The PDK used here is ASAP7 with modified .lib files: the timing, capacitance and power values were changed, while the .lef, .gds and wire RC files are unchanged. All results below are for the modified .lib, and differ from what the original PDK gives.

`src/rtl/led_s2p_rx.sv`:
```
// Serial-to-parallel receiver for the LED shift-chain link, oversampled on clk.
// Define LED_S2P_SYNC_EN to put a two-flop synchronizer on the four serial pins.
module led_s2p_rx #(
  parameter int DATA_BITS = 16,
  parameter bit DIR       = 1'b0
) (
  input  logic                 clk,
  input  logic                 rst,
  input  logic                 sclk,
  input  logic                 sclrn,
  input  logic                 sin,
  input  logic                 en,
  output logic [DATA_BITS-1:0] pdata,
  output logic                 valid,
  output logic                 frame_err,
  output logic                 busy,
  output logic [7:0]           frame_cnt
);
  localparam int CW = $clog2(DATA_BITS + 2);
  localparam logic [CW-1:0] CNT_FULL = CW'(DATA_BITS);
  localparam logic [CW-1:0] CNT_OVER = CW'(DATA_BITS + 1);

  // Pin order: {sclk, sclrn, sin, en}; all take the same path so sin stays aligned with sclk.
  logic [3:0] pins_s;

`ifdef LED_S2P_SYNC_EN
  logic [3:0] sync1_q, sync2_q;
  always_ff @(posedge clk) begin
    if (rst) begin
      sync1_q <= '0;
      sync2_q <= '0;
    end else begin
      sync1_q <= {sclk, sclrn, sin, en};
      sync2_q <= sync1_q;
    end
  end
  assign pins_s = sync2_q;
`else
  assign pins_s = {sclk, sclrn, sin, en};
`endif

  logic sclk_s, sclrn_s, sin_s, en_s;
  assign {sclk_s, sclrn_s, sin_s, en_s} = pins_s;

  logic                 sclk_d_q, en_d_q;
  logic [DATA_BITS-1:0] sr_q, sr_d;
  logic [CW-1:0]        cnt_q, cnt_d;
  logic [DATA_BITS-1:0] pdata_q, pdata_d;
  logic                 valid_q, valid_d;
  logic                 err_q, err_d;
  logic                 busy_q;
  logic [7:0]           fcnt_q, fcnt_d;

  logic          sclk_rise, en_rise;
  logic [CW-1:0] cnt_base;

  assign sclk_rise = sclk_s & ~sclk_d_q;
  assign en_rise   = en_s & ~en_d_q;
  // A coincident latch restarts the count, so the shift in the same cycle counts as bit 1.
  assign cnt_base  = en_rise ? '0 : cnt_q;

  always_comb begin
    sr_d    = sr_q;
    cnt_d   = cnt_q;
    pdata_d = pdata_q;
    valid_d = 1'b0;
    err_d   = 1'b0;
    fcnt_d  = fcnt_q;
    if (!sclrn_s) begin
      sr_d  = '0;
      cnt_d = '0;
    end else begin
      if (en_rise) begin
        if (cnt_q == CNT_FULL) begin
          pdata_d = sr_q;
          valid_d = 1'b1;
          fcnt_d  = fcnt_q + 8'd1;
        end else begin
          err_d = 1'b1;
        end
        cnt_d = '0;
      end
      if (sclk_rise) begin
        if (DIR == 1'b0) sr_d = {sr_q[DATA_BITS-2:0], sin_s};
        else             sr_d = {sin_s, sr_q[DATA_BITS-1:1]};
        cnt_d = (cnt_base == CNT_OVER) ? cnt_base : cnt_base + 1'b1;
      end
    end
  end

  always_ff @(posedge clk) begin
    if (rst) begin
      sclk_d_q <= 1'b0;
      en_d_q   <= 1'b0;
      sr_q     <= '0;
      cnt_q    <= '0;
      pdata_q  <= '0;
      valid_q  <= 1'b0;
      err_q    <= 1'b0;
      busy_q   <= 1'b0;
      fcnt_q   <= '0;
    end else begin
      sclk_d_q <= sclk_s;
      en_d_q   <= en_s;
      sr_q     <= sr_d;
      cnt_q    <= cnt_d;
      pdata_q  <= pdata_d;
      valid_q  <= valid_d;
      err_q    <= err_d;
      busy_q   <= (cnt_d != '0);
      fcnt_q   <= fcnt_d;
    end
  end

  assign pdata     = pdata_q;
  assign valid     = valid_q;
  assign frame_err = err_q;
  assign busy      = busy_q;
  assign frame_cnt = fcnt_q;
endmodule

```
`config.mk`:
```
export PLATFORM = asap7
export DESIGN_NAME = led_s2p_rx
export DESIGN_NICKNAME = d
export VERILOG_FILES = /design/src/rtl/led_s2p_rx.sv
export SDC_FILE = /design/constraint.sdc
export NUM_CORES = 1
export LEC_CHECK = 0
export BC_NLDM_LIB_FILES = /design/modified/asap7sc7p5t_AO_RVT_FF_nldm_211120.lib /design/modified/asap7sc7p5t_INVBUF_RVT_FF_nldm_220122.lib /design/modified/asap7sc7p5t_OA_RVT_FF_nldm_211120.lib /design/modified/asap7sc7p5t_SIMPLE_RVT_FF_nldm_211120.lib /design/modified/asap7sc7p5t_SEQ_RVT_FF_nldm_220123.lib
export BUFFER_PORTS_ARGS = -buffer_cell BUFx2_ASAP7_75t_R
export CAP_MARGIN = 20
export CORE_AREA = 1 1 10.8 11
export CORNER = BC
export CTS_CLUSTER_DIAMETER = 25
export DETAILED_ROUTE_END_ITERATION = 10
export DIE_AREA = 0 0 11.8 12
export GPL_TIMING_DRIVEN = 0
export PLACE_DENSITY = 0.52
export SKIP_CTS_REPAIR_TIMING = 1
export SLEW_MARGIN = 40
export SYNTH_ARGS = -nofsm -noshare
export SYNTH_HDL_FRONTEND = slang
export SYNTH_SLANG_ARGS = --single-unit
```
`constraint.sdc`:
```
# times in ps, capacitances in fF
create_clock -name clk -period 175 [get_ports clk]
set_input_delay 35 -clock clk [delete_from_list [all_inputs] [get_ports clk]]
set_output_delay 35 -clock clk [all_outputs]
set_load 2 [all_outputs]
```
`asap7_excerpts/config.mk`:
```
# From asap7/config.mk (excerpt)
# A value set with ?= is a default, which the design's own settings replace.
export DONT_USE_CELLS          = *x1p*_ASAP7* *xp*_ASAP7*
export DONT_USE_CELLS          += SDF* ICG*
export PLACE_DENSITY ?= 0.60
export MIN_ROUTING_LAYER       ?= M2
export MIN_CLK_ROUTING_LAYER   ?= M4
export MAX_ROUTING_LAYER       ?= M7
```
`asap7_excerpts/tech.lef`:
```
# From asap7/lef/asap7_tech_1x_201209.lef (excerpt)
LAYER M2
  TYPE ROUTING ;
  DIRECTION HORIZONTAL ;
  WIDTH 0.018 ;
  PITCH 0.045 0.036 ;
END M2
LAYER M3
  TYPE ROUTING ;
  DIRECTION VERTICAL ;
  PITCH 0.036 ;
  WIDTH 0.018 ;
END M3
LAYER M4
  TYPE ROUTING ;
  DIRECTION HORIZONTAL ;
  PITCH 0.048 ;
  WIDTH 0.024 ;
END M4
LAYER M5
  TYPE ROUTING ;
  DIRECTION VERTICAL ;
  PITCH 0.048 ;
  WIDTH 0.024 ;
END M5
LAYER M6
  TYPE ROUTING ;
  DIRECTION HORIZONTAL ;
  PITCH 0.064 ;
  WIDTH 0.032 ;
END M6
LAYER M7
  TYPE ROUTING ;
  DIRECTION VERTICAL ;
  PITCH 0.064 ;
  WIDTH 0.032 ;
  TYPE ROUTING ;
  DIRECTION VERTICAL ;
END M7
# From asap7/lef/asap7sc7p5t_28_R_1x_220121a.lef (excerpt)
SITE asap7sc7p5t
  CLASS CORE ;
  SIZE 0.054 BY 0.270 ;
END asap7sc7p5t
```
`asap7_excerpts/setRC.tcl`:
```
# From asap7/setRC.tcl (excerpt)
# Resistance in kohm and capacitance in fF, per um of wire. Final timing uses extracted values instead.
set_layer_rc -layer M2 -resistance 4.62311E-02 -capacitance 1.84542E-01
set_layer_rc -layer M3 -resistance 3.63251E-02 -capacitance 1.53955E-01
set_layer_rc -layer M4 -resistance 2.03083E-02 -capacitance 1.89434E-01
set_layer_rc -layer M5 -resistance 1.93005E-02 -capacitance 1.71593E-01
set_layer_rc -layer M6 -resistance 1.18619E-02 -capacitance 1.76146E-01
set_layer_rc -layer M7 -resistance 1.25311E-02 -capacitance 1.47030E-01
set_wire_rc -signal -resistance 3.23151E-02 -capacitance 1.73323E-01
set_wire_rc -clock -resistance 5.13971E-02 -capacitance 1.44549E-01
```
`asap7_excerpts/modified/cells.lib`:
```
/* modified .lib (not the original values) */
/* Excerpt of the modified library that the flow read. Cells: for some kinds of gate, the type with
   the most total area after synthesis of the first run. It also covers part of the worst setup path
   after synthesis of the first run. Delay tables are given for some arcs of that path, cut to the
   rows and columns near its slews and loads. Of an arc's conditions, only those that set its delay
   on the path are kept. Further tables are examples, with their first few index points only. Units
   and nominal conditions, the same in each file, are given once. Other cells, attributes and tables
   are omitted. */
/* /design/modified/asap7sc7p5t_AO_RVT_FF_nldm_211120.lib (modified) */
library (asap7sc7p5t_AO_RVT_FF_nldm_211120) {
  delay_model : table_lookup;
  capacitive_load_unit (1,ff);
  leakage_power_unit : "1pW";
  time_unit : "1ps";
  voltage_unit : "1V";
  input_threshold_pct_fall : 50;
  input_threshold_pct_rise : 50;
  nom_voltage : 0.77;
  output_threshold_pct_fall : 50;
  output_threshold_pct_rise : 50;
  slew_lower_threshold_pct_fall : 10;
  slew_lower_threshold_pct_rise : 10;
  slew_upper_threshold_pct_fall : 90;
  slew_upper_threshold_pct_rise : 90;
  lu_table_template (delay_template_7x7_x1) {
    variable_1 : input_net_transition;
    variable_2 : total_output_net_capacitance;
  }
  cell (AO21x1_ASAP7_75t_R) {
    area : 0.08748;
    leakage_power () {
      value : 111.541;
    }
    pin (Y) {
      direction : output;
      function : "(A1 * A2) + (B)";
    }
    pin (A1) {
      direction : input;
      capacitance : 0.520807;
    }
    pin (A2) {
      direction : input;
      capacitance : 0.532705;
    }
    pin (B) {
      direction : input;
      capacitance : 0.532949;
    }
  }
  cell (AOI211x1_ASAP7_75t_R) {
    area : 0.17496;
    pin (Y) {
      direction : output;
      function : "(!A1 * !B * !C) + (!A2 * !B * !C)";
      timing () {
        related_pin : "B";
        timing_sense : negative_unate;
        timing_type : combinational;
        when : "(!A1 * A2 * !C)";
        cell_rise (delay_template_7x7_x1) {
          index_1 ("5, 10, 20");
          index_2 ("0.72, 1.44");
          values ( \
            "6.35376, 8.25486", \
            "7.12994, 9.0421", \
            "8.40358, 10.5527" \
          );
        }
      }
    }
    pin (A1) {
      direction : input;
      capacitance : 0.769247;
    }
    pin (A2) {
      direction : input;
      capacitance : 0.83748;
    }
    pin (B) {
      direction : input;
      capacitance : 0.819061;
    }
    pin (C) {
      direction : input;
      capacitance : 0.890131;
    }
  }
}
/* /design/modified/asap7sc7p5t_INVBUF_RVT_FF_nldm_220122.lib (modified) */
library (asap7sc7p5t_INVBUF_RVT_FF_nldm_211120) {
  lu_table_template (delay_template_7x7_x1) {
    variable_1 : input_net_transition;
    variable_2 : total_output_net_capacitance;
  }
  cell (BUFx6f_ASAP7_75t_R) {
    area : 0.1458;
    leakage_power () {
      value : 422.707;
    }
    pin (Y) {
      direction : output;
      function : "A";
      timing () {
        related_pin : "A";
        timing_sense : positive_unate;
        timing_type : combinational;
        cell_rise (delay_template_7x7_x1) {
          index_1 ("10, 20, 40");
          index_2 ("2.88, 5.76, 11.52");
          values ( \
            "14.9236, 16.901, 20.308", \
            "17.8898, 19.8901, 23.3119", \
            "21.9534, 24.0098, 27.5173" \
          );
        }
        cell_fall (delay_template_7x7_x1) {
          index_1 ("5, 10, 20");
          index_2 ("5.76, 11.52");
          values ( \
            "15.5528, 18.7594", \
            "17.5314, 20.7616", \
            "21.1591, 24.3301" \
          );
        }
      }
    }
    pin (A) {
      direction : input;
      capacitance : 1.22651;
    }
  }
  cell (INVx1_ASAP7_75t_R) {
    area : 0.04374;
    leakage_power () {
      value : 53.1644;
    }
    pin (Y) {
      direction : output;
      function : "!A";
      timing () {
        related_pin : "A";
        timing_sense : negative_unate;
        timing_type : combinational;
        cell_rise (delay_template_7x7_x1) {
          index_1 ("5, 10, 20");
          index_2 ("0.72, 1.44, 2.88");
          values ( \
            "6.07471, 8.38454, 12.9075", \
            "7.80342, 10.3514, 14.8541", \
            "10.2499, 13.6344, 18.9677" \
          );
        }
      }
    }
    pin (A) {
      direction : input;
      capacitance : 0.587996;
    }
  }
}
/* /design/modified/asap7sc7p5t_OA_RVT_FF_nldm_211120.lib (modified) */
library (asap7sc7p5t_OA_RVT_FF_nldm_211120) {
  lu_table_template (delay_template_7x7_x1) {
    variable_1 : input_net_transition;
    variable_2 : total_output_net_capacitance;
  }
  power_lut_template (power_template_7x7_x1) {
    variable_1 : input_transition_time;
    variable_2 : total_output_net_capacitance;
  }
  cell (OA211x2_ASAP7_75t_R) {
    area : 0.11664;
    leakage_power () {
      value : 130.745;
    }
    pin (Y) {
      direction : output;
      function : "(A1 * B * C) + (A2 * B * C)";
      internal_power () {
        related_pin : "C";
        when : "(!A1 * A2 * B)";
        rise_power (power_template_7x7_x1) {
          index_1 ("5, 10");
          index_2 ("1.44, 2.88, 5.76");
          values ( \
            "0.266058, 0.273013, 0.283719", \
            "0.263591, 0.270311, 0.281108" \
          );
        }
      }
    }
    pin (A1) {
      direction : input;
      capacitance : 0.497873;
    }
    pin (A2) {
      direction : input;
      capacitance : 0.524785;
    }
    pin (B) {
      direction : input;
      capacitance : 0.402056;
    }
    pin (C) {
      direction : input;
      capacitance : 0.41148;
    }
  }
  cell (OA21x2_ASAP7_75t_R) {
    area : 0.10206;
    pin (Y) {
      direction : output;
      function : "(A1 * B) + (A2 * B)";
      timing () {
        related_pin : "A1";
        timing_sense : positive_unate;
        timing_type : combinational;
        cell_fall (delay_template_7x7_x1) {
          index_1 ("10, 20");
          index_2 ("1.44, 2.88");
          values ( \
            "16.0695, 18.2771", \
            "18.0267, 20.2275" \
          );
        }
      }
    }
    pin (A1) {
      direction : input;
      capacitance : 0.568888;
    }
    pin (A2) {
      direction : input;
      capacitance : 0.596611;
    }
    pin (B) {
      direction : input;
      capacitance : 0.585415;
    }
  }
}
/* /design/modified/asap7sc7p5t_SIMPLE_RVT_FF_nldm_211120.lib (modified) */
library (asap7sc7p5t_SIMPLE_RVT_FF_nldm_250407) {
  lu_table_template (delay_template_7x7) {
    variable_1 : input_net_transition;
    variable_2 : total_output_net_capacitance;
  }
  power_lut_template (power_template_7x7) {
    variable_1 : input_transition_time;
    variable_2 : total_output_net_capacitance;
  }
  cell (AND2x2_ASAP7_75t_R) {
    area : 0.08748;
    cell_leakage_power : 116.979;
    leakage_power () {
      value : 116.979;
    }
    pin (Y) {
      direction : output;
      function : "(A * B)";
      timing () {
        related_pin : "A";
        timing_sense : positive_unate;
        timing_type : combinational;
        cell_rise (delay_template_7x7) {
          index_1 ("5, 10, 20");
          index_2 ("1.44, 2.88, 5.76");
          values ( \
            "13.487, 15.7964, 19.7801", \
            "14.3872, 16.6944, 20.6729", \
            "15.9938, 18.3132, 22.3035" \
          );
        }
      }
    }
    pin (A) {
      direction : input;
      capacitance : 0.667322;
    }
    pin (B) {
      direction : input;
      capacitance : 0.680873;
    }
  }
  cell (NAND2x1_ASAP7_75t_R) {
    area : 0.08748;
    cell_leakage_power : 102.232;
    leakage_power () {
      value : 102.232;
    }
    pin (Y) {
      direction : output;
      function : "(!A) + (!B)";
      internal_power () {
        related_pin : "B";
        rise_power (power_template_7x7) {
          index_1 ("5, 10, 20");
          index_2 ("0.72, 1.44, 2.88");
          values ( \
            "0.31079, 0.339794, 0.366332", \
            "0.283459, 0.308623, 0.337892", \
            "0.273797, 0.288851, 0.309047" \
          );
        }
      }
    }
    pin (A) {
      direction : input;
      capacitance : 0.884764;
    }
    pin (B) {
      direction : input;
      capacitance : 0.886051;
    }
  }
  cell (NAND2x2_ASAP7_75t_R) {
    area : 0.1458;
    pin (Y) {
      direction : output;
      function : "(!A) + (!B)";
      timing () {
        related_pin : "B";
        timing_sense : negative_unate;
        timing_type : combinational;
        cell_fall (delay_template_7x7) {
          index_1 ("5, 10, 20");
          index_2 ("1.44, 2.88");
          values ( \
            "3.68906, 4.78595", \
            "4.49912, 5.8133", \
            "5.44135, 7.17654" \
          );
        }
      }
    }
    pin (A) {
      direction : input;
      capacitance : 1.72125;
    }
    pin (B) {
      direction : input;
      capacitance : 1.82184;
    }
  }
  cell (NOR2x1_ASAP7_75t_R) {
    area : 0.08748;
    cell_leakage_power : 61.011;
    leakage_power () {
      value : 61.011;
    }
    pin (Y) {
      direction : output;
      function : "(!A * !B)";
      timing () {
        related_pin : "A";
        timing_sense : negative_unate;
        timing_type : combinational;
        cell_rise (delay_template_7x7) {
          index_1 ("5, 10, 20");
          index_2 ("0.72, 1.44, 2.88");
          values ( \
            "5.90341, 7.54702, 10.7617", \
            "6.96379, 8.65986, 11.8906", \
            "8.3299, 10.3521, 13.942" \
          );
        }
      }
    }
    pin (A) {
      direction : input;
      capacitance : 0.871552;
    }
    pin (B) {
      direction : input;
      capacitance : 0.883352;
    }
  }
  cell (OR3x1_ASAP7_75t_R) {
    area : 0.08748;
    cell_leakage_power : 109.938;
    leakage_power () {
      value : 109.938;
    }
    pin (Y) {
      direction : output;
      function : "(A) + (B) + (C)";
    }
    pin (A) {
      direction : input;
      capacitance : 0.529493;
    }
    pin (B) {
      direction : input;
      capacitance : 0.496681;
    }
    pin (C) {
      direction : input;
      capacitance : 0.523477;
    }
  }
  cell (OR5x1_ASAP7_75t_R) {
    area : 0.11664;
    pin (Y) {
      direction : output;
      function : "(A) + (B) + (C) + (D) + (E)";
      timing () {
        related_pin : "D";
        timing_sense : positive_unate;
        timing_type : combinational;
        cell_fall (delay_template_7x7) {
          index_1 ("5, 10");
          index_2 ("0.72, 1.44");
          values ( \
            "31.3256, 34.5321", \
            "32.2683, 35.4767" \
          );
        }
      }
    }
    pin (A) {
      direction : input;
      capacitance : 0.459545;
    }
    pin (B) {
      direction : input;
      capacitance : 0.423207;
    }
    pin (C) {
      direction : input;
      capacitance : 0.421584;
    }
    pin (D) {
      direction : input;
      capacitance : 0.421913;
    }
    pin (E) {
      direction : input;
      capacitance : 0.454936;
    }
  }
  cell (XNOR2x2_ASAP7_75t_R) {
    area : 0.16038;
    cell_leakage_power : 225.373;
    leakage_power () {
      value : 225.373;
    }
    pin (Y) {
      direction : output;
      function : "(A * B) + (!A * !B)";
      timing () {
        related_pin : "A";
        timing_sense : non_unate;
        timing_type : combinational;
        cell_rise (delay_template_7x7) {
          index_1 ("5, 10, 20");
          index_2 ("1.44, 2.88");
          values ( \
            "18.0397, 20.0123", \
            "19.0449, 21.0222", \
            "20.8042, 22.779" \
          );
        }
      }
    }
    pin (A) {
      direction : input;
      capacitance : 0.984838;
    }
    pin (B) {
      direction : input;
      capacitance : 0.923049;
    }
  }
}
/* /design/modified/asap7sc7p5t_SEQ_RVT_FF_nldm_220123.lib (modified) */
library (asap7sc7p5t_SEQ_RVT_FF_nldm_220123) {
  lu_table_template (delay_template_7x7) {
    variable_1 : input_net_transition;
    variable_2 : total_output_net_capacitance;
  }
  power_lut_template (passive_power_template_7x1) {
    variable_1 : input_transition_time;
  }
  cell (DFFHQNx1_ASAP7_75t_R) {
    area : 0.2916;
    leakage_power () {
      value : 162.754;
    }
    pin (QN) {
      direction : output;
      function : "IQN";
      timing () {
        related_pin : "CLK";
        timing_sense : non_unate;
        timing_type : rising_edge;
        cell_rise (delay_template_7x7) {
          index_1 ("5, 10");
          index_2 ("0.72, 1.44");
          values ( \
            "27.0039, 29.669", \
            "28.2622, 30.8954" \
          );
        }
      }
    }
    pin (CLK) {
      direction : input;
      capacitance : 0.574211;
      internal_power () {
        when : "(!D * !QN)";
        fall_power (passive_power_template_7x1) {
          index_1 ("5, 10");
          values ( \
            "0.810231, 0.803691" \
          );
        }
      }
    }
    pin (D) {
      direction : input;
      capacitance : 0.683485;
    }
    ff (IQN,IQNN) {
      clocked_on : "CLK";
      next_state : "!D";
    }
  }
}
```
# results with the modified .lib
# After elaboration in Yosys (flattened, before gate mapping)
# Index checks and enable logic that the tools add are counted.
dict set report totals {
  ff_bits 50
  input_bits 6
  output_inout_bits 27
  wordCells 29
}
dict set report op_classes {
  n_addsub 2
  n_eq_ne 2
  muxes 6
  bitwise 6
  reduce_logical 4
}
# cell n
set ops {}
lappend ops {{5-bit two-way mux} 4}
lappend ops {{5-bit equality test, second input constant} 2}
lappend ops {{8-bit by 1-bit adder with 8-bit output, second input constant} 1}
lappend ops {{5-bit by 1-bit adder with 5-bit output, second input constant} 1}
lappend ops {{5-bit nonzero test} 1}
lappend ops {{1-bit NOT} 4}
lappend ops {{3-bit AND reduction} 1}
lappend ops {{3-bit OR reduction} 1}
lappend ops {{1-bit AND} 2}
lappend ops {{1-bit two-way mux} 2}
lappend ops {{2-bit OR reduction} 1}

# Longest topological paths before layout
# Gate-level depths: netlist of the first run.
dict set report depth {
  word_depth 8
  depth_mapped 7
  mapped_depth_nobuf 4
}

# Worst setup path after synthesis of the first run
# OpenSTA, ideal clock, no wires.
dict set report synth_path {
  path_type {reg-to-reg}
  startpoint {register cnt_q[1]}
  endpoint {register fcnt_q[3] (netlist: frame_cnt[3])}
  arrival_ps 143.9
  slack_ps 18.8
  stages_incl_launch_ff 8
  path_buffers 3
  synth_period_minus_slack_ps 156.2
  path_cell_list {DFFHQNx1 > BUFx6f > NAND2x2 > OR5x1 > BUFx6f > BUFx6f > OA21x2 > AOI211x1}
}
dict set report synth_via {
  elab_chain_len 2
}
# element line
set synth_lines {}
lappend synth_lines {{from (decl)} 47} ;# logic [CW-1:0] cnt_q, cnt_d;
lappend synth_lines {{from (signal assigned)} 106} ;# cnt_q <= cnt_d;
lappend synth_lines {{5-bit equality test} 74} ;# if (cnt_q == CNT_FULL) begin
lappend synth_lines {{3-bit AND reduction (no source line)} -}
lappend synth_lines {{to (signal assigned)} 111} ;# fcnt_q <= fcnt_d;
lappend synth_lines {{to (decl)} 52} ;# logic [7:0] fcnt_q, fcnt_d;
# Every way passes these cells.
# A chain may end at the register's enable or synchronous reset.

# Worst setup path in the final report of the first run
dict set report layout_path {
  startpoint {register cnt_q[2]}
  endpoint {register pdata_q[8] (netlist: pdata[8])}
}
dict set report layout_via {
  elab_chain_len 2
}
# element line
set layout_lines {}
lappend layout_lines {{5-bit equality test} 74}
lappend layout_lines {{3-bit AND reduction (no source line)} -}
lappend layout_lines {{to (signal assigned)} 107} ;# pdata_q <= pdata_d;
lappend layout_lines {{to (decl)} 48} ;# logic [DATA_BITS-1:0] pdata_q, pdata_d;
# Every way passes these cells.

# Cells and area after synthesis of the first run, for the excerpt's cell types
# cell n area_um2
set synth_cells_by_type {}
lappend synth_cells_by_type {DFFHQNx1 50 14.580}
lappend synth_cells_by_type {OA211x2 34 3.966}
lappend synth_cells_by_type {NAND2x1 33 2.887}
lappend synth_cells_by_type {INVx1 50 2.187}
lappend synth_cells_by_type {AND2x2 12 1.050}
lappend synth_cells_by_type {OR3x1 9 0.787}
lappend synth_cells_by_type {BUFx6f 4 0.583}
lappend synth_cells_by_type {AO21x1 6 0.525}
lappend synth_cells_by_type {OA21x2 4 0.408}
lappend synth_cells_by_type {XNOR2x2 2 0.321}
lappend synth_cells_by_type {NAND2x2 2 0.292}
lappend synth_cells_by_type {OR5x1 2 0.233}
lappend synth_cells_by_type {AOI211x1 1 0.175}
lappend synth_cells_by_type {NOR2x1 2 0.175}
lappend synth_cells_by_type {{types not in the excerpt (16)} 39 4.549}
lappend synth_cells_by_type {{all cells} 250 32.718}

# Worst setup path after synthesis of the first run, arc by arc
# OpenSTA, ideal clock, no wires.
dict set report synth_launch {
  path_type {reg-to-reg}
  launch_clk_at_ps 0.0
}
# cell pins edges input_transition_ps fanout output_load_fF cell_delay_ps t_out_ps
set synth_arcs {}
lappend synth_arcs {DFFHQNx1 CLK->QN rise->rise 0.0 1 1.23 27.6 27.6}
lappend synth_arcs {BUFx6f A->Y rise->rise 12.8 9 7.78 18.9 46.6}
lappend synth_arcs {NAND2x2 B->Y rise->fall 13.2 2 0.94 4.3 50.9}
lappend synth_arcs {OR5x1 D->Y fall->fall 5.1 1 1.22 33.6 84.4}
lappend synth_arcs {BUFx6f A->Y fall->fall 14.3 7 6.27 19.4 103.8}
lappend synth_arcs {BUFx6f A->Y fall->fall 10.4 10 7.10 18.4 122.2}
lappend synth_arcs {OA21x2 A1->Y fall->fall 11.1 1 0.82 15.3 137.6}
lappend synth_arcs {AOI211x1 B->Y fall->rise 5.9 1 0.68 6.4 143.9}
dict set report synth_capture {
  arrival_ps 143.9
  required_time_ps 162.7
  slack_ps 18.8
}

# results with the modified .lib
==> impl_metrics.csv, run 1 <==
group,metric,value,unit
routing,dr_total_vias,2194,
clock_network,cts.sinks,50,
synthesis,synth_seq_area_share,0.446,
pwr,pwr-share-seq,0.634,
clock_network,htreeDepth,2,
routing,firstDrtPassIters,2,
pwr,power.total,773,µW
synthesis,yosysTopAreaCell,"DFFHQNx1",
finish,layout-drive-gt1-share,0.432,
synthesis,synth-compound-area-share,0.201,
synthesis,synth_cell_types,30,
worst_setup_path,worst-r2r-cell-count,7,
clock_network,cts_made_buffers,5,
pwr,p_per_area,20100,mW/mm²
worst_setup_path,cp_data_required_time,217,ps
floorplan,die_h,12,µm
finish,diodes,0,
synthesis,async_flop_share,0,
finish,synthToLayoutAreaGrowth,17.3,%
finish,utilization,0.404,
sta,slew_violations,0,
synthesis,synth_area_per_cell,0.131,µm²
floorplan,die_x,11.8,µm
sta,setup-violations-final,0,
worst_setup_path,cp-start-kind,"register",
grt,grt_pass1_vias,2035,
synthesis,synth_fa_ha_area_frac,0,
clock_network,clk_path_buf_depth,2,
grt,grt_pass1_wl,962,µm
synthesis,netlist_instances,250,
clock_network,root_buffer,"BUFx2",
synthesis,synth_top_cells_by_area,"DFFHQNx1 45%, OA211x2 12%, NAND2x1 8.8%",
synthesis,synth_seq_cells,50,
synthesis,synthesis.nets,256,
worst_setup_path,ff2ff_setup_slack,5,ps
synthesis,syn_area,32.7,µm²
sta,skew,5.20,ps
worst_hold_path,min_path_cells,2,
floorplan,start_util,0.344,
sta,fmax,5900,MHz
routing,drc_errors,0,
synthesis,yosysWarnings,1,
worst_setup_path,end_kind,"register",
worst_setup_path,reg2reg_from,"cnt_q[2]",
clock_network,clock_latency,51,ps
job,maxCapViolations,0,
synthesis,synthFlopType,"DFFHQNx1",
synthesis,synth_comb_area_leader,"simple AND/OR/NAND/NOR gates",
sta,finalHoldViolCount,0,
worst_hold_path,hold_class,"input pin to register",
pwr,switching_share,0.245,
grt,grt-ovfl-total,0,
floorplan,rows,36,
routing,routed_wl,593,µm
worst_hold_path,hold_end,"frame_err",
synthesis,netlist_top_cells_count,"50 x DFFHQNx1, 50 x INVx1, 34 x OA211x2, 33 x NAND2x1, 12 x AND2x2",
synthesis,synth_xor_area_frac,0.00980,
sta,tightestPinTransition,49.3,ps
floorplan,core-area,95.0,µm²
finish,nFillCells,512,
clock_network,clkTransAtPathRegs,42,ps
synthesis,synth_simple_gate_area_share,0.229,
routing,vias_per_cell,5.96,
routing,drt_iter0_drc,35,
pwr,p_clk_frac,0.292,
status,status,"finished clean",
finish,fin_nets,301,
pwr,irDropWorstVdd,4590,µV
routing,antenna_left,0,
routing,routedWlPerCell,1.61,µm
sta,slew_headroom,0.846,
sta,hold-worst-slack,4.93,ps
synthesis,synth_top_area_frac,0.446,
worst_setup_path,crit_arrival,212,ps
sta,period_minus_slack,170,ps
worst_setup_path,path_class,"register to register",
placement,place.port_buffers,32,
floorplan,die_area,142,µm²
grt,grt.total_usage,0.0523,
floorplan,ios,33,
worst_setup_path,r2r_end,"pdata[8]",
grt,grt_max_degree,16,
pwr,p_sw,189,µW
placement,place_congestion,0.500,
placement,place.detailed.hpwl,425,µm
pwr,internal_power,584,µW
worst_hold_path,min_from,"en",
worst_setup_path,cp_max_fo,10,
clock_network,cts_tree,"done",
sta,period_share,0.969,
pwr,leakagePower,34.7,nW
pwr,power_frac_comb,0.073,
## per-layer routing
layer | routed length, µm | vias up | track usage
M7 | 0 | - | 0
M6 | 0 | 0 | 0
M3 | 265 | 86 | 0.0974
M5 | 26 | 0 | 0.0203
M2 | 262 | 1168 | 0.122
M4 | 39 | 26 | 0.0174
M1 | - | 914 | -
## critical path, cell delays in order (launching register included)
cell and delay, ps:
DFFHQNx1 35, BUFx4f 20, NAND2x2 5, OR5x1 33, BUFx6f 20, BUFx12f 19, NAND2x1 6, OA211x2 17
## how the worst max path moves through the flow
stage | start | end
floorplan | cnt_q[1] | frame_cnt[3]
global route | cnt_q[2] | pdata[8]
detailed placement | en | pdata[13]
finish | cnt_q[2] | pdata[8]
global placement | en | pdata[13]
CTS | frame_cnt[0] | frame_cnt[0]
## flip-flops by register name, summed over array words and instances, names as in the netlist
register	count
frame_cnt	8
frame_err	1
sr_q	16
sclk_d_q	1
cnt_q	5
pdata	16
valid	1
en_d_q	1
busy	1
## layout by cell type, fill, tap and decap left out, types with 6 or more instances in the layout
cell	count
OA211x2	34
AO21x1	6
NAND2x1	33
OR3x1	9
INVx1	49
AND3x1	7
DFFHQNx1	49
AND2x2	12
BUFx2	47
## power groups by stage
stage	combinational, mW	sequential [mW]	clock [mW]
after floorplan	0.0436	0.507	0
after global placement	0.0551	0.508	0
after detailed placement	0.0552	0.508	0
after CTS	0.0554	0.491	0.232
after global routing	0.0604	0.492	0.242
final	0.0568	0.490	0.226
## cell type report
class | count | area, µm² | share of cell area
clock inverters | 3 | 0.233 | 0.00608
multi-input cells | 136 | 14.4 | 0.375
clock buffers | 5 | 0.365 | 0.00950
well taps | 72 | 2.10 | 0.0547
repair buffers | 38 | 2.81 | 0.0733
plain buffers | 14 | 1.68 | 0.0437
inverters | 50 | 2.20 | 0.0574
flip-flops and latches | 50 | 14.6 | 0.380
## logic make-up (layout without fill, tap and decap cells)
logic type	Yosys count	after routing
AND/OR/NAND/NOR	81	81
buffers and inverters	64	110
AO/OA/AOI/OAI	53	53
flip-flops	50	50
XOR/XNOR	2	2
## through the flow
step / area [µm²] / worst slack, ps / setup TNS, ps / cells
after floorplan: 32.7 / 18.8 / 0 / 250
after global placement: 37.1 / -1.31 / -5.67 / 354
after detailed placement: 37.1 / -1.14 / -4.27 / 354
after CTS: 37.7 / 1.37 / 0 / 362
after global routing: 38.4 / -0.796 / -0.796 / 368
final: 38.4 / 5.48 / 0 / 368
Power figures use the tool's default switching activity.
==> inputs of run 2 (changes only) <==
--- a/config.mk
+++ b/config.mk
@@ -11,10 +11,11 @@
 export CORE_AREA = 1 1 10.8 11
 export CORNER = BC
 export CTS_CLUSTER_DIAMETER = 25
+export CTS_CLUSTER_SIZE = 12
 export DETAILED_ROUTE_END_ITERATION = 10
 export DIE_AREA = 0 0 11.8 12
 export GPL_TIMING_DRIVEN = 0
-export PLACE_DENSITY = 0.52
+export PLACE_DENSITY = 0.55
 export SKIP_CTS_REPAIR_TIMING = 1
 export SLEW_MARGIN = 40
 export SYNTH_ARGS = -nofsm -noshare
# results with the modified .lib
==> run 2 against run 1 <==
  * First-iteration DRC count rose by 43%
  * Sequential share of layout area fell by 0.57 points
  * Die area did not move
  * Clock power rose by 21%
  * Via count fell by 0.77%
  * Worst setup slack got worse by 0.79 ps
  * Combinational power barely moved
  * Fmax fell by 0.46%
  * Largest cell class unchanged
==> impl_metrics.csv, run 2 (synthesis results as in run 1) <==
group,metric,value,unit
worst_setup_path,r2r_end,"pdata[14]",
clock_network,cts.sinks,50,
clock_network,cts_tree,"done",
routing,routed_wl,578,µm
clock_network,cts_made_buffers,5,
sta,slew_headroom,0.841,
placement,place.detailed.hpwl,419,µm
placement,place_ws,-1.01,ps
finish,diodes,0,
routing,firstDrtPassIters,4,
clock_network,clock_latency,54,ps
clock_network,clk_path_buf_depth,2,
grt,grt_max_degree,19,
clock_network,clkTransAtPathRegs,48,ps
worst_setup_path,critPathTopFamily,"buffers and inverters",
worst_hold_path,min_from,"sclk",
worst_setup_path,worst_path_max_delay_cell,"DFFHQNx1",
floorplan,die_h,12,µm
worst_setup_path,crit_top_cell,"BUFx6f",
sta,hold-worst-slack,10.8,ps
finish,layout.cells.non_filler,368,
worst_setup_path,worst-r2r-cell-count,7,
worst_setup_path,critPathMaxStageDelay,36,ps
worst_hold_path,hold_end,"sclk_d_q",
finish,final_common_cell,"INVx1",
floorplan,rows,36,
job,maxCapViolations,0,
worst_hold_path,hold_class,"input pin to register",
worst_setup_path,worstPathCellList,"BUFx6f > NAND2x2 > OR5x1 > BUFx6f > BUFx6f > NAND2x1 > OA211x2",
floorplan,start_util,0.344,
floorplan,die_x,11.8,µm
finish,register_area,14.6,µm²
finish,nFillCells,505,
sta,slew_violations,0,
finish,layout-drive-gt1-share,0.429,
finish,final_cell_mix,"50 x INVx1, 49 x DFFHQNx1, 48 x BUFx2",
routing,drt_iter0_drc,50,
routing,dr_total_vias,2177,
clock_network,htreeDepth,2,
sta,fmax,5870,MHz
placement,place_inst,354,
clock_network,root_buffer,"BUFx2",
floorplan,ios,33,
grt,grt-ovfl-total,0,
floorplan,core-area,95.0,µm²
worst_setup_path,cp_max_fo,10,
worst_setup_path,crit_arrival,214,ps
routing,routedWlPerCell,1.57,µm
finish,multi_input_area,14.4,µm²
sta,tightestPinTransition,50.8,ps
sta,finalHoldViolCount,0,
floorplan,die_area,142,µm²
sta,setup-violations-final,0,
worst_setup_path,path_class,"register to register",
finish,utilization,0.410,
worst_hold_path,min_path_cells,3,
grt,grt.total_usage,0.0507,
pwr,leakagePower,34.3,nW
sta,period_minus_slack,170,ps
routing,antenna_left,0,
routing,vias_per_cell,5.92,
worst_setup_path,cp-start-kind,"register",
worst_setup_path,end_kind,"register",
worst_setup_path,cp_data_required_time,219,ps
worst_setup_path,ff2ff_setup_slack,5,ps
sta,grt_setup_unrepaired,"false",
finish,fin_nets,301,
sta,period_share,0.973,
sta,worst_slack,4.68,ps
sta,setup_tns,0,ps
routing,drc_errors,0,
finish,synthToLayoutAreaGrowth,19.1,%
status,status,"finished clean",
placement,place.port_buffers,32,
pwr,irDropWorstVdd,6500,µV
pwr,p_per_area,21100,mW/mm²
grt,grt_pass1_wl,943,µm
placement,place_congestion,0.495,
worst_setup_path,crit_buf_inv,3,
sta,skew,5.69,ps
grt,grt_pass1_vias,2069,
worst_setup_path,reg2reg_from,"cnt_q[1]",
==> run 2: cell count changes in the layout (fill, tap and decap cells not counted), sizes merged <==
cell / previous run / this run
CKINVDC: 0 / 3
INV: 53 / 50
==> run 2: routing by layer <==
metal  routed length [µm]  GRT usage  vias to the layer above
M7                      0          0                        -
M6                      0          0                        0
M5                     20     0.0168                        0
M4                     36     0.0169                       25
M3                    274      0.101                       79
M2                    247      0.113                     1159
M1                      -          -                      914
==> run 2: layout make-up <==
| type | instances | area share |
|---|---|---|
| clock inverters | 3 | 0.0247 |
| multi-input cells | 136 | 0.369 |
| clock buffers | 5 | 0.00936 |
| repair buffers | 38 | 0.0719 |
| flip-flops and latches | 50 | 0.375 |
| inverters | 50 | 0.0561 |
| plain buffers | 14 | 0.0400 |
| well taps | 72 | 0.0539 |
==> run 2: worst max-delay path by stage <==
stage	startpoint	to	slack [ps]	cells after the start
after CTS	frame_cnt[0]	frame_cnt[0]	1	2
after global placement	en	pdata[13]	-1	7
after floorplan	cnt_q[1]	frame_cnt[3]	19	7
after global routing	frame_cnt[0]	frame_cnt[0]	0.007	2
final	cnt_q[1]	pdata[14]	5	7
after detailed placement	en	frame_cnt[7]	-1	5
==> run 2: tightest hold or removal path, delay by kind of cell <==
family                 cells  cell delay [ps]
and+or+nand+nor            1               14
buffers and inverters      2               28
==> run 2: power by group <==
group          internal (mW)  switching, mW
Clock                 0.0939          0.179
Combinational         0.0285         0.0284
Sequential             0.488        0.00457
==> run 2: stage by stage <==
stage	area, µm²	power [mW]
3_5_place_dp	37.1	0.563
6_report	39.0	0.822
3_3_place_gp	37.1	0.563
4_1_cts	38.5	0.827
5_1_grt	39.0	0.847
2_1_floorplan	32.7	0.551
==> inputs of run 3 (changes only) <==
--- a/config.mk
+++ b/config.mk
@@ -11,9 +11,10 @@
 export CORE_AREA = 1 1 10.8 11
 export CORNER = BC
 export CTS_CLUSTER_DIAMETER = 25
-export CTS_CLUSTER_SIZE = 12
+export CTS_CLUSTER_SIZE = 8
 export DETAILED_ROUTE_END_ITERATION = 10
 export DIE_AREA = 0 0 11.8 12
+export GPL_ROUTABILITY_DRIVEN = 0
 export GPL_TIMING_DRIVEN = 0
 export PLACE_DENSITY = 0.55
 export SKIP_CTS_REPAIR_TIMING = 1
==> constraint.sdc (replaced) <==
# times in ps, capacitances in fF
create_clock -name clk -period 175 [get_ports clk]
set_input_delay 8.75 -clock clk [delete_from_list [all_inputs] [get_ports clk]]
set_output_delay 8.75 -clock clk [all_outputs]
set_load 2 [all_outputs]
# results with the modified .lib
==> run 3 against run 2 <==
  * Count of clock-buffer cells in the layout unchanged
  * Cell count up 1.4%
  * Fmax down 0.12%
  * Combinational power up 7.4%
  * Die area unchanged
  * Clock skew down 0.12 ps
  * Via count up 1.7%
  * Power up 0.47%
==> impl_metrics.csv, run 3 (synthesis results as in run 1) <==
group,metric,value,unit
status,status,"finished clean",
sta,setup_tns,0,ps
worst_setup_path,worst-r2r-cell-count,7,
worst_setup_path,end_kind,"register",
sta,period_minus_slack,171,ps
worst_setup_path,reg2reg_from,"cnt_q[1]",
sta,slew_headroom,0.839,
routing,antenna_left,0,
clock_network,clock_latency,53,ps
grt,grt.total_usage,0.0507,
worst_setup_path,critPathMaxStageDelay,36,ps
worst_setup_path,cp.depth,7,
pwr,p_per_area,21000,mW/mm²
worst_hold_path,hold_class,"input pin to register",
clock_network,clkTransAtPathRegs,50,ps
floorplan,rows,36,
finish,nFillCells,511,
floorplan,die_x,11.8,µm
finish,synthToLayoutAreaGrowth,20.1,%
sta,slew_violations,0,
worst_setup_path,ff2ff_setup_slack,4,ps
worst_setup_path,crit_buf_inv,3,
finish,diodes,0,
clock_network,root_buffer,"BUFx2",
finish,final_cell_mix,"55 x BUFx2, 50 x INVx1, 50 x DFFHQNx1",
floorplan,die_area,142,µm²
worst_setup_path,crit_arrival,215,ps
worst_setup_path,cp-start-kind,"register",
grt,grt_pass1_vias,2069,
routing,wl_m4,34,µm
pwr,leakagePower,34.3,nW
floorplan,start_util,0.344,
placement,place.port_buffers,32,
floorplan,die_h,12,µm
clock_network,cts_made_buffers,5,
pwr,irDropWorstVdd,6500,µV
floorplan,core-area,95.0,µm²
worst_setup_path,path_class,"register to register",
routing,routedWlPerCell,1.56,µm
worst_hold_path,min_path_cells,4,
grt,grt-ovfl-total,0,
sta,skew,5.57,ps
worst_setup_path,worst_path_max_delay_cell,"DFFHQNx1",
finish,fin_nets,306,
worst_setup_path,worstPathCellList,"BUFx6f > NAND2x2 > OR5x1 > BUFx6f > BUFx6f > NAND2x1 > OA211x2",
routing,m2_length,249,µm
grt,grt_max_degree,19,
clock_network,cts_tree,"done",
routing,dr_total_vias,2215,
job,maxCapViolations,0,
sta,fmax,5860,MHz
routing,routed_wl,583,µm
clock_network,cts.sinks,50,
worst_setup_path,crit_top_cell,"BUFx6f",
sta,setup-violations-final,0,
routing,firstDrtPassIters,4,
floorplan,ios,33,
finish,layout-drive-gt1-share,0.435,
sta,grt_setup_unrepaired,"false",
clock_network,clk_path_buf_depth,2,
finish,final_common_cell,"BUFx2",
worst_setup_path,crit_end,"pdata[14]",
routing,drc_errors,0,
worst_setup_path,crit_start,"cnt_q[1]",
sta,period_share,0.974,
worst_setup_path,r2r_end,"pdata[14]",
sta,finalHoldViolCount,0,
worst_setup_path,cp_max_fo,10,
placement,dpl-instance-area,37.1,µm²
routing,vias_per_cell,5.94,
placement,place.detailed.hpwl,419,µm
clock_network,htreeDepth,2,
grt,grt_pass1_wl,943,µm
worst_hold_path,min_from,"sclk",
sta,tightestPinTransition,51.7,ps
routing,wl_m3,278,µm
routing,drt_iter0_drc,59,
finish,fin_area,39.3,µm²
worst_setup_path,critPathTopFamily,"buffers and inverters",
worst_setup_path,cp_data_required_time,219,ps
-- run 3: worst min-delay path, stage by stage --
cell and delay (ps):
BUFx2 11, BUFx2 15, NAND2x1 10, OA211x2 22
-- run 3: layout make-up --
type                    instances  area, µm²  share of cell area
multi-input cells             136       14.4               0.366
clock buffers                   5      0.365             0.00928
plain buffers                  14       1.56              0.0397
flip-flops and latches         50       14.6               0.371
inverters                      50       2.19              0.0557
clock inverters                 3      0.962              0.0245
well taps                      72       2.10              0.0535
repair buffers                 43       3.13              0.0798
-- run 3: metal layers --
metal	track usage	part of all wire
M4	0.0169	0.058
M6	0	0
M7	0	0
M2	0.113	0.43
M5	0.0168	0.036
M3	0.101	0.48
-- run 3: power by group --
group / leakage [nW] / internal (mW) / switching (mW) / total (mW)
Combinational: 24.5 / 0.0320 / 0.0292 / 0.0612
Clock: 0.953 / 0.0937 / 0.179 / 0.273
Sequential: 8.87 / 0.488 / 0.00457 / 0.492
Total: 34.3 / 0.613 / 0.213 / 0.826
-- run 3: how the worst min path moves through the flow --
stage	slack, ps	end
global route	2	sr_q[15]
finish	2	sr_q[15]
CTS	-40	frame_cnt[3]
global placement	20	frame_cnt[3]
detailed placement	20	frame_cnt[3]
floorplan	4	frame_cnt[3]
-- run 3: stage by stage --
step,power (mW),hold WS (ps),utilization,worst slack [ps],instances
2_1_floorplan,0.551,4.47,-,18.8,250
3_3_place_gp,0.563,20.2,0.391,10.7,354
3_5_place_dp,0.563,20.4,0.391,10.3,354
4_1_cts,0.827,-40.0,0.405,5.50,362
5_1_grt,0.852,1.79,0.413,0.222,373
6_report,0.826,2.37,0.413,4.48,373
